==> config.mk <==
export PLATFORM = asap7
export DESIGN_NAME = alu_exec_stage
export DESIGN_NICKNAME = d
export VERILOG_FILES = /design/src/rtl/alu_pkg.sv /design/src/rtl/alu_exec_stage_alu_core.sv /design/src/rtl/alu_exec_stage.sv
export SDC_FILE = /design/constraint.sdc
export NUM_CORES = 1
export LEC_CHECK = 0
export BUFFER_PORTS_ARGS = -buffer_cell BUFx2_ASAP7_75t_R
export CORE_MARGIN = 1
export CORE_UTILIZATION = 50
export CORNER = BC
export DETAILED_ROUTE_END_ITERATION = 6
export GPL_ROUTABILITY_DRIVEN = 0
export PLACE_DENSITY = 0.72
export SLEW_MARGIN = 20
export SYNTH_ARGS = -nofsm -noshare
export SYNTH_HDL_FRONTEND = slang
export SYNTH_SLANG_ARGS = --single-unit
==> constraint.sdc <==
# times in ps, capacitances in fF
create_clock -name clk -period 749 [get_ports clk]
set_input_delay 149.8 -clock clk [delete_from_list [all_inputs] [get_ports clk]]
set_output_delay 149.8 -clock clk [all_outputs]
set_load 10 [all_outputs]
==> src/rtl/alu_pkg.sv <==
// Shared ALU definitions: operation codes and the EX/MEM boundary bundle.
package alu_pkg;

  localparam logic [3:0] ALU_AND = 4'b0000;
  localparam logic [3:0] ALU_OR  = 4'b0001;
  localparam logic [3:0] ALU_ADD = 4'b0010;
  localparam logic [3:0] ALU_XOR = 4'b0011;
  localparam logic [3:0] ALU_SUB = 4'b0110;

  localparam int ALU_XLEN       = 32;
  localparam int ALU_REG_ADDR_W = 5;

  // The bundle widths follow the package defaults; the stage parameters default to them.
  typedef struct packed {
    logic [ALU_XLEN-1:0]       alu_result;
    logic                      zero;
    logic                      branch_taken;
    logic [ALU_XLEN-1:0]       branch_target;
    logic [ALU_XLEN-1:0]       store_data;
    logic [ALU_REG_ADDR_W-1:0] rd;
    logic                      reg_write;
    logic                      mem_read;
    logic                      mem_write;
  } ex_mem_t;

endpackage

==> src/rtl/alu_exec_stage_alu_core.sv <==
// Combinational ALU: wrapping add/sub plus bitwise and/or/xor; unknown codes add.
module alu_core
  import alu_pkg::*;
#(
  parameter int XLEN = ALU_XLEN
) (
  input  logic [XLEN-1:0] a,
  input  logic [XLEN-1:0] b,
  input  logic [3:0]      alu_op,
  output logic [XLEN-1:0] result,
  output logic            zero
);

  logic signed [XLEN-1:0] a_s;
  logic signed [XLEN-1:0] b_s;

  assign a_s = $signed(a);
  assign b_s = $signed(b);

  always_comb begin
    result = a + b;
    case (alu_op)
      ALU_SUB: result = $unsigned(a_s - b_s);
      ALU_AND: result = a & b;
      ALU_OR:  result = a | b;
      ALU_XOR: result = a ^ b;
      default: result = $unsigned(a_s + b_s);
    endcase
    zero = (result == '0);
  end

endmodule

==> src/rtl/alu_exec_stage.sv <==
// Execute stage: ALU compute on the input side, registered into a main + skid
// pair at the EX/MEM boundary with a valid/ready handshake.
module alu_exec_stage
  import alu_pkg::*;
#(
  parameter int XLEN       = ALU_XLEN,
  parameter int REG_ADDR_W = ALU_REG_ADDR_W
) (
  input  logic                  clk,
  input  logic                  rst_n,
  input  logic                  in_valid,
  output logic                  in_ready,
  input  logic [3:0]            alu_op,
  input  logic                  alu_src,
  input  logic [XLEN-1:0]       rs1_data,
  input  logic [XLEN-1:0]       rs2_data,
  input  logic [XLEN-1:0]       imm,
  input  logic [XLEN-1:0]       pc,
  input  logic                  branch,
  input  logic [REG_ADDR_W-1:0] rd,
  input  logic                  reg_write,
  input  logic                  mem_read,
  input  logic                  mem_write,
  input  logic                  flush,
  output logic                  out_valid,
  input  logic                  out_ready,
  output logic [XLEN-1:0]       alu_result,
  output logic                  zero,
  output logic                  branch_taken,
  output logic [XLEN-1:0]       branch_target,
  output logic [XLEN-1:0]       store_data,
  output logic [REG_ADDR_W-1:0] rd_out,
  output logic                  reg_write_out,
  output logic                  mem_read_out,
  output logic                  mem_write_out
);

  logic [XLEN-1:0] op_b_p0;
  logic [XLEN-1:0] res_p0;
  logic            zero_p0;
  ex_mem_t         in_p0;
  ex_mem_t         main_p1;
  ex_mem_t         skid_p1;
  logic            vld_p1;
  logic            skid_vld_p1;
  logic            accept;
  logic            drain;

  // p0: operand select and compute on the incoming instruction
  assign op_b_p0 = alu_src ? imm : rs2_data;

  alu_core #(.XLEN(XLEN)) u_alu_core (
    .a      (rs1_data),
    .b      (op_b_p0),
    .alu_op (alu_op),
    .result (res_p0),
    .zero   (zero_p0)
  );

  assign in_p0 = '{
    alu_result:    res_p0,
    zero:          zero_p0,
    branch_taken:  branch & zero_p0,
    branch_target: pc + imm,
    store_data:    rs2_data,
    rd:            rd,
    reg_write:     reg_write,
    mem_read:      mem_read,
    mem_write:     mem_write
  };

  // Ready depends only on skid occupancy, so out_ready never reaches in_ready.
  assign in_ready = !skid_vld_p1;
  assign accept   = in_valid & in_ready;
  assign drain    = vld_p1 & out_ready;

  // p1: main register drives the outputs; skid absorbs one beat of stall
  always_ff @(posedge clk or negedge rst_n) begin
    if (!rst_n) begin
      vld_p1      <= 1'b0;
      skid_vld_p1 <= 1'b0;
      main_p1     <= '0;
      skid_p1     <= '0;
    end else if (flush) begin
      vld_p1      <= 1'b0;
      skid_vld_p1 <= 1'b0;
    end else if (!vld_p1 || drain) begin
      if (skid_vld_p1) begin
        main_p1     <= skid_p1;
        vld_p1      <= 1'b1;
        skid_vld_p1 <= 1'b0;
      end else if (accept) begin
        main_p1 <= in_p0;
        vld_p1  <= 1'b1;
      end else begin
        vld_p1 <= 1'b0;
      end
    end else if (accept) begin
      skid_p1     <= in_p0;
      skid_vld_p1 <= 1'b1;
    end
  end

  assign out_valid     = vld_p1;
  assign alu_result    = main_p1.alu_result;
  assign zero          = main_p1.zero;
  assign branch_taken  = main_p1.branch_taken;
  assign branch_target = main_p1.branch_target;
  assign store_data    = main_p1.store_data;
  assign rd_out        = main_p1.rd;
  assign reg_write_out = main_p1.reg_write;
  assign mem_read_out  = main_p1.mem_read;
  assign mem_write_out = main_p1.mem_write;

  stall_stable: assert property (@(posedge clk) disable iff (!rst_n)
    (vld_p1 && !out_ready) |=> $stable(main_p1));

  ready_means_skid_free: assert property (@(posedge clk) disable iff (!rst_n)
    !in_ready |-> skid_vld_p1);

endmodule

==> impl_metrics.json, run 1 <==
{
  "status": "finished, final reports clean",
  "cp.arrival_ps": 724,
  "synth.most_common_cell": "AO21x1",
  "ys_seq_elements": 214,
  "synth-xor-area-share_pct": 10.4,
  "instances_no_fill": 2471,
  "cts_tree": "built",
  "powerDensity_nw_per_um2": 6480,
  "cp_max_fo": 40,
  "grt_pass1_wl_um": 9500,
  "crit_type": "in -> reg",
  "ir_drop_uv": 2910,
  "grt_setup_unrepaired": "false",
  "cp-start-kind": "input pin",
  "viasPerCell": 7.88,
  "maxSlewViolCount": 0,
  "grt_usage_pct": 12.4,
  "clock_skew_ps": 6.91,
  "row_count": 82,
  "hpwlAfterDp_um": 4800,
  "synth_area_leaders": "DFFASRHQNx1 32%, AO21x1 7.7%, NAND2x1 6.2%, OA211x2 5.8%, XNOR2x2 5.6%",
  "slew_headroom_pct": 26.8,
  "netlist_area_sq_um": 251,
  "yosys_warnings": 1,
  "synth-simple-area-share_pct": 20.7,
  "ys.flop_type": "DFFASRHQNx1",
  "routed_wirelength_um": 6250,
  "postSynthCellCount": 1916,
  "cp.required_ps": 794,
  "wl_per_cell_um": 2.53,
  "cts_resized": 0,
  "cts_buffers": 14,
  "grt_max_degree": 111,
  "cp-end-kind": "flip-flop",
  "finalHoldViolations": 0,
  "first_pass_iters": 4,
  "finalSetupViolCount": 0,
  "start_util_pct": 50.7,
  "avgSynthCellArea_sq_um": 0.131,
  "num_io_pins": 255,
  "area_growth_pct": 12.9,
  "overflow": 0,
  "synth_top_area_cell": "DFFASRHQNx1",
  "async_flop_share_pct": 100,
  "clk_latency_ps": 65,
  "max_freq_mhz": 1470,
  "crit_buf_inv": 2,
  "p_total_mw": 1.84,
  "clockBufferDepth": 3,
  "final_layout_size_suffix_gt1_share_pct": 39.4,
  "power.leakage_nw": 164,
  "period_share_pct": 90.6,
  "die_y_um": 24.4,
  "synth_comb_area_leader": "compound AO/OA/AOI/OAI gates",
  "hold_buffers": 0,
  "die_area_sq_um": 596,
  "slowest_delay_ps": 52,
  "vias": 19483,
  "core_area_sq_um": 495,
  "grt_pass1_vias": 17522,
  "htree_levels": 1,
  "cts.sinks": 214,
  "fin_setup_tns_ps": 0,
  "hold_class": "reg -> reg",
  "io_buffers": 254,
  "period_minus_slack_ps": 679,
  "die_x_um": 24.4,
  "drtIter0Drc": 397,
  "final_net_count": 2449,
  "ys_seq_area_share_pct": 32.3,
  "crit_family": "simple AND/OR/NAND/NOR gates",
  "dp_cells": 2445,
  "cts_setup_buffers": 0,
  "ant_nets": 0,
  "synth_cell_types": 45,
  "drv_cap": 0,
  "slowest_stage": "OR4x2",
  "drc": 0,
  "synth_compound_area_share_pct": 27.2,
  "clockRootBuffer": "BUFx8",
  "synth-adder-area-share_pct": 2.62,
  "path_cells": "BUFx2 > INVx3 > AO21x1 > OR3x1 > OR4x2 > AND2x2 > OR4x1 > AND5x1 > AND5x1 > OA211x2 > OR3x1 > XOR2x2 > AO32x1 > OR4x1 > OR5x1 > OR5x1 > AOI221x1",
  "path_clk_slew_ps": 13,
  "yosysTopAreaCellShare_pct": 32.3,
  "max_slew.worst_pin.slew_ps": 234,
  "num_antenna_cells": 0,
  "synthTopCellsByCount": "222 x AO21x1, 214 x DFFASRHQNx1, 178 x INVx1, 177 x NAND2x1, 125 x OA211x2"
}
where the power goes:
part	total [mW]	internal [mW]	switching (mW)
clock network	0.366	0.204	0.162
logic	0.858	0.366	0.492
registers	0.614	0.546	0.0682
stage by stage:
stage                     hold slack, ps  area [sq um]  util (%)  setup WS (ps)
final                               38.7           283      57.3           70.1
after floorplan                     36.9           260         -           47.8
after CTS                           38.8           282      57.1           82.2
after global placement              38.1           277      55.9           25.0
after detailed placement            38.6           277      55.9           16.3
after global routing                39.3           283      57.3           62.1
routing by layer:
metal	wire, um	global-route usage, %	vias up
M2	2190	28.8	10851
M1	-	-	7156
M4	791	3.90	184
M6	0	0	0
M3	2990	24.8	1290
M7	0	0	-
M5	281	3.42	2
flip-flops by register name, summed over array words and instances, names as in the netlist:
signal and flops:
branch_target 32, skid_vld_p1 1, mem_write_out 1, branch_taken 1, mem_read_out 1, out_valid 1, zero 1, store_data 32
alu_result 32, reg_write_out 1, rd_out 5, skid_p1 106
layout by cell type, fill, tap and decap left out, types with 45 or more instances in the layout:
master,instances
AND3x1,54
DFFASRHQNx1,214
OA21x2,88
INVx1,178
NAND2x1,177
NOR2x1,76
OR3x1,45
AND2x2,113
OA211x2,125
XNOR2x2,88
TIEHIx1,214
XOR2x2,75
AO21x1,222
BUFx2,254
AOI21x1,82
MAJx2,47
cell type report:
cell class / instances / area, sq um
Sequential cell: 214 / 81.1
Inverter: 179 / 7.86
Clock inverter: 2 / 0.423
Tap cell: 164 / 4.78
Multi-Input combinational cell: 1403 / 153
Timing Repair Buffer: 274 / 21.2
Fill cell: 2660 / 212
Clock buffer: 21 / 5.44
Tie cell: 214 / 9.36
cell families (layout without fill, tap and decap cells):
| kind of cell | Yosys count | count (layout) |
|---|---|---|
| XOR/XNOR | 163 | 163 |
| buffers and inverters | 298 | 476 |
| AO/OA/AOI/OAI | 620 | 620 |
| adder cells (fa/ha/maj) | 49 | 49 |
| flip-flops | 214 | 214 |
| AND/OR/NAND/NOR | 571 | 571 |
| other | 1 | 214 |
worst paths after layout:
check                      slack [ps]  cells past startpoint                             to                      from
max                                70                     17               zero$_DFFE_PN0P_                   alu_src
min                                39                      1       skid_p1[103]$_DFFE_PN0P_  skid_p1[103]$_DFFE_PN0P_
max reg2reg                       374                      6  branch_target[30]$_DFFE_PN0P_   skid_vld_p1$_DFFE_PN0P_
min reg2reg                        39                      1       skid_p1[103]$_DFFE_PN0P_  skid_p1[103]$_DFFE_PN0P_
max in group asynchronous         504                      3        skid_p1[50]$_DFFE_PN0P_                     rst_n
min in group asynchronous         102                      1     alu_result[24]$_DFFE_PN0P_                     rst_n
No activity file was read; power rests on OpenSTA's default activity.
==> run 2: changes to the inputs <==
--- a/config.mk
+++ b/config.mk
@@ -11,7 +11,7 @@
 export CORNER = BC
 export DETAILED_ROUTE_END_ITERATION = 6
 export GPL_ROUTABILITY_DRIVEN = 0
-export PLACE_DENSITY = 0.72
+export PLACE_DENSITY_LB_ADDON = 0.12
 export SLEW_MARGIN = 20
 export SYNTH_ARGS = -nofsm -noshare
 export SYNTH_HDL_FRONTEND = slang
==> run 2 against run 1 <==
  * Clock power shrank 4%
  * First-iteration DRC count grew 20%
  * Setup slack gained 3.6 ps
  * Clock-buffer cell count shrank 3
  * Combinational power is essentially flat
  * Power shrank 0.73%
  * Critical endpoint unchanged
  * Largest cell class unchanged
==> impl_metrics.json, run 2 (synthesized netlist as in run 1, its figures left out) <==
{
  "status": "finished, final reports clean",
  "cts_tree": "built",
  "slowest_stage": "OR4x2",
  "mostFrequentLayoutCells": "254 x BUFx2, 222 x AO21x1, 214 x DFFASRHQNx1, 214 x TIEHIx1, 178 x INVx1",
  "num_io_pins": 255,
  "post-route-util_pct": 57.1,
  "final_layout_size_suffix_gt1_share_pct": 39.3,
  "grt_setup_unrepaired": "false",
  "hold_buffers": 0,
  "drtIter0Drc": 475,
  "die_y_um": 24.4,
  "hold_class": "reg -> reg",
  "maxSlewViolCount": 0,
  "path_clk_slew_ps": 13,
  "grt_pass1_vias": 17324,
  "cts_setup_buffers": 0,
  "ir_drop_uv": 2510,
  "cts_buffers": 14,
  "p_int_mw": 1.09,
  "slowest_delay_ps": 52,
  "cp-end-kind": "flip-flop",
  "drv_cap": 0,
  "start_util_pct": 50.7,
  "clockRootBuffer": "BUFx8",
  "finalSetupViolCount": 0,
  "viasPerCell": 7.80,
  "cts_resized": 0,
  "routed_wirelength_um": 6340,
  "layout_commonest_cell": "BUFx2",
  "fin_setup_tns_ps": 0,
  "first_pass_iters": 4,
  "power.leakage_nw": 163,
  "slew_headroom_pct": 24.9,
  "period_share_pct": 90.2,
  "finalHoldViolations": 0,
  "swShare_pct": 40.1,
  "max_slew.worst_pin.slew_ps": 240,
  "switchingPower_mw": 0.732,
  "cp.arrival_ps": 722,
  "vias": 19263,
  "die_area_sq_um": 596,
  "powerDensity_nw_per_um2": 6460,
  "largest_register_ff_count": 106,
  "pwr-share-clk_pct": 19.2,
  "period_minus_slack_ps": 675,
  "row_count": 82,
  "drc": 0,
  "hpwlAfterDp_um": 4870,
  "die_x_um": 24.4,
  "final_net_count": 2446,
  "wl_per_cell_um": 2.57,
  "clk_latency_ps": 65,
  "cts.sinks": 214,
  "grt_pass1_wl_um": 9570,
  "cp_max_fo": 40,
  "clock_skew_ps": 4.64,
  "clockBufferDepth": 3,
  "combPwrFrac_pct": 47.1,
  "cp-start-kind": "input pin",
  "max_freq_mhz": 1480,
  "overflow": 0,
  "largest_register": "skid_p1",
  "grt_max_degree": 125,
  "crit_type": "in -> reg",
  "io_buffers": 254,
  "core_area_sq_um": 495,
  "power_frac_seq_pct": 33.6,
  "path_cells": "BUFx2 > INVx3 > AO21x1 > OR3x1 > OR4x2 > AND2x2 > OR4x1 > AND5x1 > AND5x1 > OA211x2 > OR3x1 > XOR2x2 > AO32x1 > OR4x1 > OR5x1 > OR5x1 > AOI221x1",
  "area_growth_pct": 12.6,
  "grt_usage_pct": 12.6,
  "cp.required_ps": 796,
  "ant_nets": 0,
  "htree_levels": 1,
  "num_antenna_cells": 0
}
-- run 2: area by class of cell --
class,count,area (sq um)
Clock buffer,18,4.65
Fill cell,2766,212
Timing Repair Buffer,271,20.6
Sequential cell,214,81.1
Tap cell,164,4.78
Multi-Input combinational cell,1403,153
Tie cell,214,9.36
Clock inverter,6,1.09
Inverter,179,7.86
-- run 2: layer usage --
layer / wire [um] / vias to the layer above / global-route usage (%)
M5: 270 / 0 / 3.44
M2: 2270 / 10681 / 28.7
M4: 758 / 189 / 3.89
M1: - / 7152 / -
M6: 0 / 0 / 0
M3: 3050 / 1241 / 25.7
M7: 0 / - / 0
-- run 2: power groups by stage --
stage          clock network [mW]  logic, mW  registers (mW)
2_1_floorplan                   0      0.710           0.615
3_3_place_gp                    0      0.852           0.621
3_5_place_dp                    0      0.857           0.623
4_1_cts                     0.355      0.860           0.614
5_1_grt                     0.368      0.891           0.619
6_report                    0.351      0.859           0.614
-- run 2: worst paths after layout --
check,start,end,slack (ps),cells after the start
worst max register to register,out_valid$_DFFE_PN0P_,skid_p1[49]$_DFFE_PN0P_,427,4
worst min register to register,alu_result[29]$_DFFE_PN0P_,alu_result[29]$_DFFE_PN0P_,38,1
max in group asynchronous,rst_n,skid_p1[95]$_DFFE_PN0P_,534,2
min in group asynchronous,rst_n,skid_p1[13]$_DFFE_PN0P_,88,1
worst min-delay path,alu_result[29]$_DFFE_PN0P_,alu_result[29]$_DFFE_PN0P_,38,1
worst max-delay path,alu_src,zero$_DFFE_PN0P_,74,17
-- run 2: through the flow --
stage	power, mW	setup WS (ps)	area [sq um]	cells	hold WS, ps
2_1_floorplan	1.32	47.8	260	2129	36.9
3_3_place_gp	1.47	25.8	277	2444	38.0
3_5_place_dp	1.48	19.5	277	2444	38.3
4_1_cts	1.83	87.9	282	2468	38.5
5_1_grt	1.88	64.5	283	2469	39.9
6_report	1.82	73.7	283	2469	38.2
-- run 2: worst max-delay path, delay by kind of cell --
family | cells | cell delay, ps
simple gates | 10 | 339
buf+inv | 2 | 84
xor+xnor | 1 | 21
compound gates | 4 | 113
==> run 3: changes to the inputs <==
--- a/config.mk
+++ b/config.mk
@@ -12,6 +12,7 @@
 export DETAILED_ROUTE_END_ITERATION = 6
 export GPL_ROUTABILITY_DRIVEN = 0
 export PLACE_DENSITY_LB_ADDON = 0.12
+export RECOVER_POWER = 100
 export SLEW_MARGIN = 20
 export SYNTH_ARGS = -nofsm -noshare
 export SYNTH_HDL_FRONTEND = slang
==> run 3 against run 2 <==
  * The flow now finishes with violations (capacitance limit, slew limit)
  * Worst hold slack about the same
  * Final cell count is the same
  * Power increased by 0.15%
  * Largest power group unchanged
  * Critical endpoint is now skid_p1[72]$_DFFE_PN0P_
  * Setup slack got worse by 13 ps
==> impl_metrics.json, run 3 (synthesized netlist as in run 1, its figures left out) <==
{
  "grt_pass1_vias": 17324,
  "fin_area_sq_um": 282,
  "powerDensity_nw_per_um2": 6480,
  "core_area_sq_um": 495,
  "max_freq_mhz": 1450,
  "routed-wl-m4_um": 779,
  "timing.final.ws_setup_ps": 60.6,
  "start_util_pct": 50.7,
  "finalHoldViolations": 0,
  "vias": 19354,
  "slowest_delay_ps": 60,
  "place_ws_ps": 19.5,
  "mostFrequentLayoutCells": "264 x BUFx2, 223 x AO21x1, 214 x DFFASRHQNx1, 214 x TIEHIx1, 178 x INVx1",
  "viasPerCell": 7.84,
  "first_pass_iters": 4,
  "power_frac_seq_pct": 33.6,
  "status": "finished, violations left",
  "cp_max_fo": 40,
  "ant_nets": 0,
  "violations": "capacitance limit, slew limit",
  "overflow": 0,
  "clockBufferDepth": 3,
  "cp_common_cell": "OR4x1",
  "combPwrFrac_pct": 47.1,
  "fin_setup_tns_ps": 0,
  "crit_type": "in -> reg",
  "die_y_um": 24.4,
  "hpwlAfterDp_um": 4870,
  "cp.arrival_ps": 734,
  "drtIter0Drc": 490,
  "p_total_mw": 1.83,
  "cts_tree": "built",
  "area_growth_pct": 12.3,
  "row_count": 82,
  "m3_length_um": 3060,
  "crit_buf_inv": 2,
  "cts_setup_buffers": 0,
  "hold_buffers": 0,
  "power.leakage_nw": 162,
  "fin_hold_ws_ps": 38.2,
  "final_net_count": 2446,
  "hold_class": "reg -> reg",
  "ir_drop_uv": 2510,
  "die_x_um": 24.4,
  "layout_commonest_cell": "BUFx2",
  "swShare_pct": 40.1,
  "cts.sinks": 214,
  "maxSlewViolCount": 179,
  "clk_latency_ps": 66,
  "fillers": 2775,
  "slew_headroom_pct": -18.0,
  "wl_per_cell_um": 2.58,
  "placed_cell_area_sq_um": 277,
  "cp-end-kind": "flip-flop",
  "p_int_mw": 1.09,
  "die_area_sq_um": 596,
  "drv_cap": 2,
  "pwr-share-clk_pct": 19.2,
  "cts_buffers": 14,
  "finalSetupViolCount": 0,
  "clock_skew_ps": 4.92,
  "path_clk_slew_ps": 13,
  "cp.required_ps": 795,
  "grt_max_degree": 125,
  "drc": 0,
  "io_buffers": 254,
  "period_share_pct": 91.9,
  "num_io_pins": 255,
  "switchingPower_mw": 0.732,
  "path_cells": "BUFx2 > INVx3 > AO21x1 > OR3x1 > OR4x1 > AND2x2 > OR4x1 > AND5x1 > AND5x1 > OA211x2 > OR3x1 > XOR2x2 > AO32x1 > OR4x1 > OR5x1 > OR5x1 > OAI22x1",
  "routed_wirelength_um": 6360,
  "largest_register": "skid_p1",
  "grt_pass1_wl_um": 9570,
  "slowest_stage": "OR4x1",
  "wl_m2_um": 2260,
  "final_layout_size_suffix_gt1_share_pct": 39.2,
  "grt_usage_pct": 12.6,
  "period_minus_slack_ps": 688,
  "cts_resized": 0,
  "cp-start-kind": "input pin",
  "max_slew.worst_pin.slew_ps": 378,
  "htree_levels": 1,
  "crit_family": "simple AND/OR/NAND/NOR gates",
  "grt_setup_unrepaired": "false",
  "num_antenna_cells": 0,
  "largest_register_ff_count": 106,
  "clockRootBuffer": "BUFx8"
}
## run 3: cell count changes in the layout (fill, tap and decap cells not counted)
cell / delta
AND4x1: +1
AND4x2: -1
AO21x1: +1
AO21x2: -1
BUFx2: +10
BUFx3: -4
BUFx4: -1
BUFx6f: -5
NOR2x1: +1
NOR2x2: -1
OR4x1: +1
OR4x2: -1
## run 3: per-layer routing
layer | global-route usage [%] | part of all wire [%]
M7 | 0 | 0
M6 | 0 | 0
M5 | 3.44 | 4.3
M4 | 3.89 | 12
M3 | 25.7 | 48
M2 | 28.7 | 35
## run 3: final timing paths
| kind | start | endpoint | slack [ps] | cells after the start |
|---|---|---|---|---|
| worst max-delay path | alu_src | skid_p1[72]$_DFFE_PN0P_ | 61 | 17 |
| worst min-delay path | alu_result[29]$_DFFE_PN0P_ | alu_result[29]$_DFFE_PN0P_ | 38 | 1 |
| worst max register to register | out_valid$_DFFE_PN0P_ | skid_p1[4]$_DFFE_PN0P_ | 322 | 5 |
| worst min register to register | alu_result[29]$_DFFE_PN0P_ | alu_result[29]$_DFFE_PN0P_ | 38 | 1 |
| max in group asynchronous | rst_n | skid_p1[95]$_DFFE_PN0P_ | 443 | 2 |
| min in group asynchronous | rst_n | skid_p1[13]$_DFFE_PN0P_ | 104 | 1 |
## run 3: through the flow
| step | instances | util, % |
|---|---|---|
| 3_3_place_gp | 2444 | 55.9 |
| 3_5_place_dp | 2444 | 55.9 |
| 4_1_cts | 2468 | 57.0 |
| 6_report | 2469 | 57.0 |
| 2_1_floorplan | 2129 | - |
| 5_1_grt | 2469 | 57.0 |
## run 3: area by class of cell
class,count,area (sq um),area share (%)
tap,164,4.78,1.70
clock buffer,18,4.65,1.65
tie,214,9.36,3.32
inverter,179,7.86,2.79
clock inverter,6,1.09,0.388
multi-input combinational,1403,153,54.3
sequential,214,81.1,28.8
timing repair buffer,271,20.1,7.13
## run 3: power by group through the flow
| stage | clock, mW | combinational, mW | sequential, mW |
|---|---|---|---|
| floorplan | 0 | 0.710 | 0.615 |
| global placement | 0 | 0.852 | 0.621 |
| detailed placement | 0 | 0.857 | 0.623 |
| CTS | 0.355 | 0.860 | 0.614 |
| global route | 0.368 | 0.892 | 0.620 |
| finish | 0.352 | 0.861 | 0.615 |
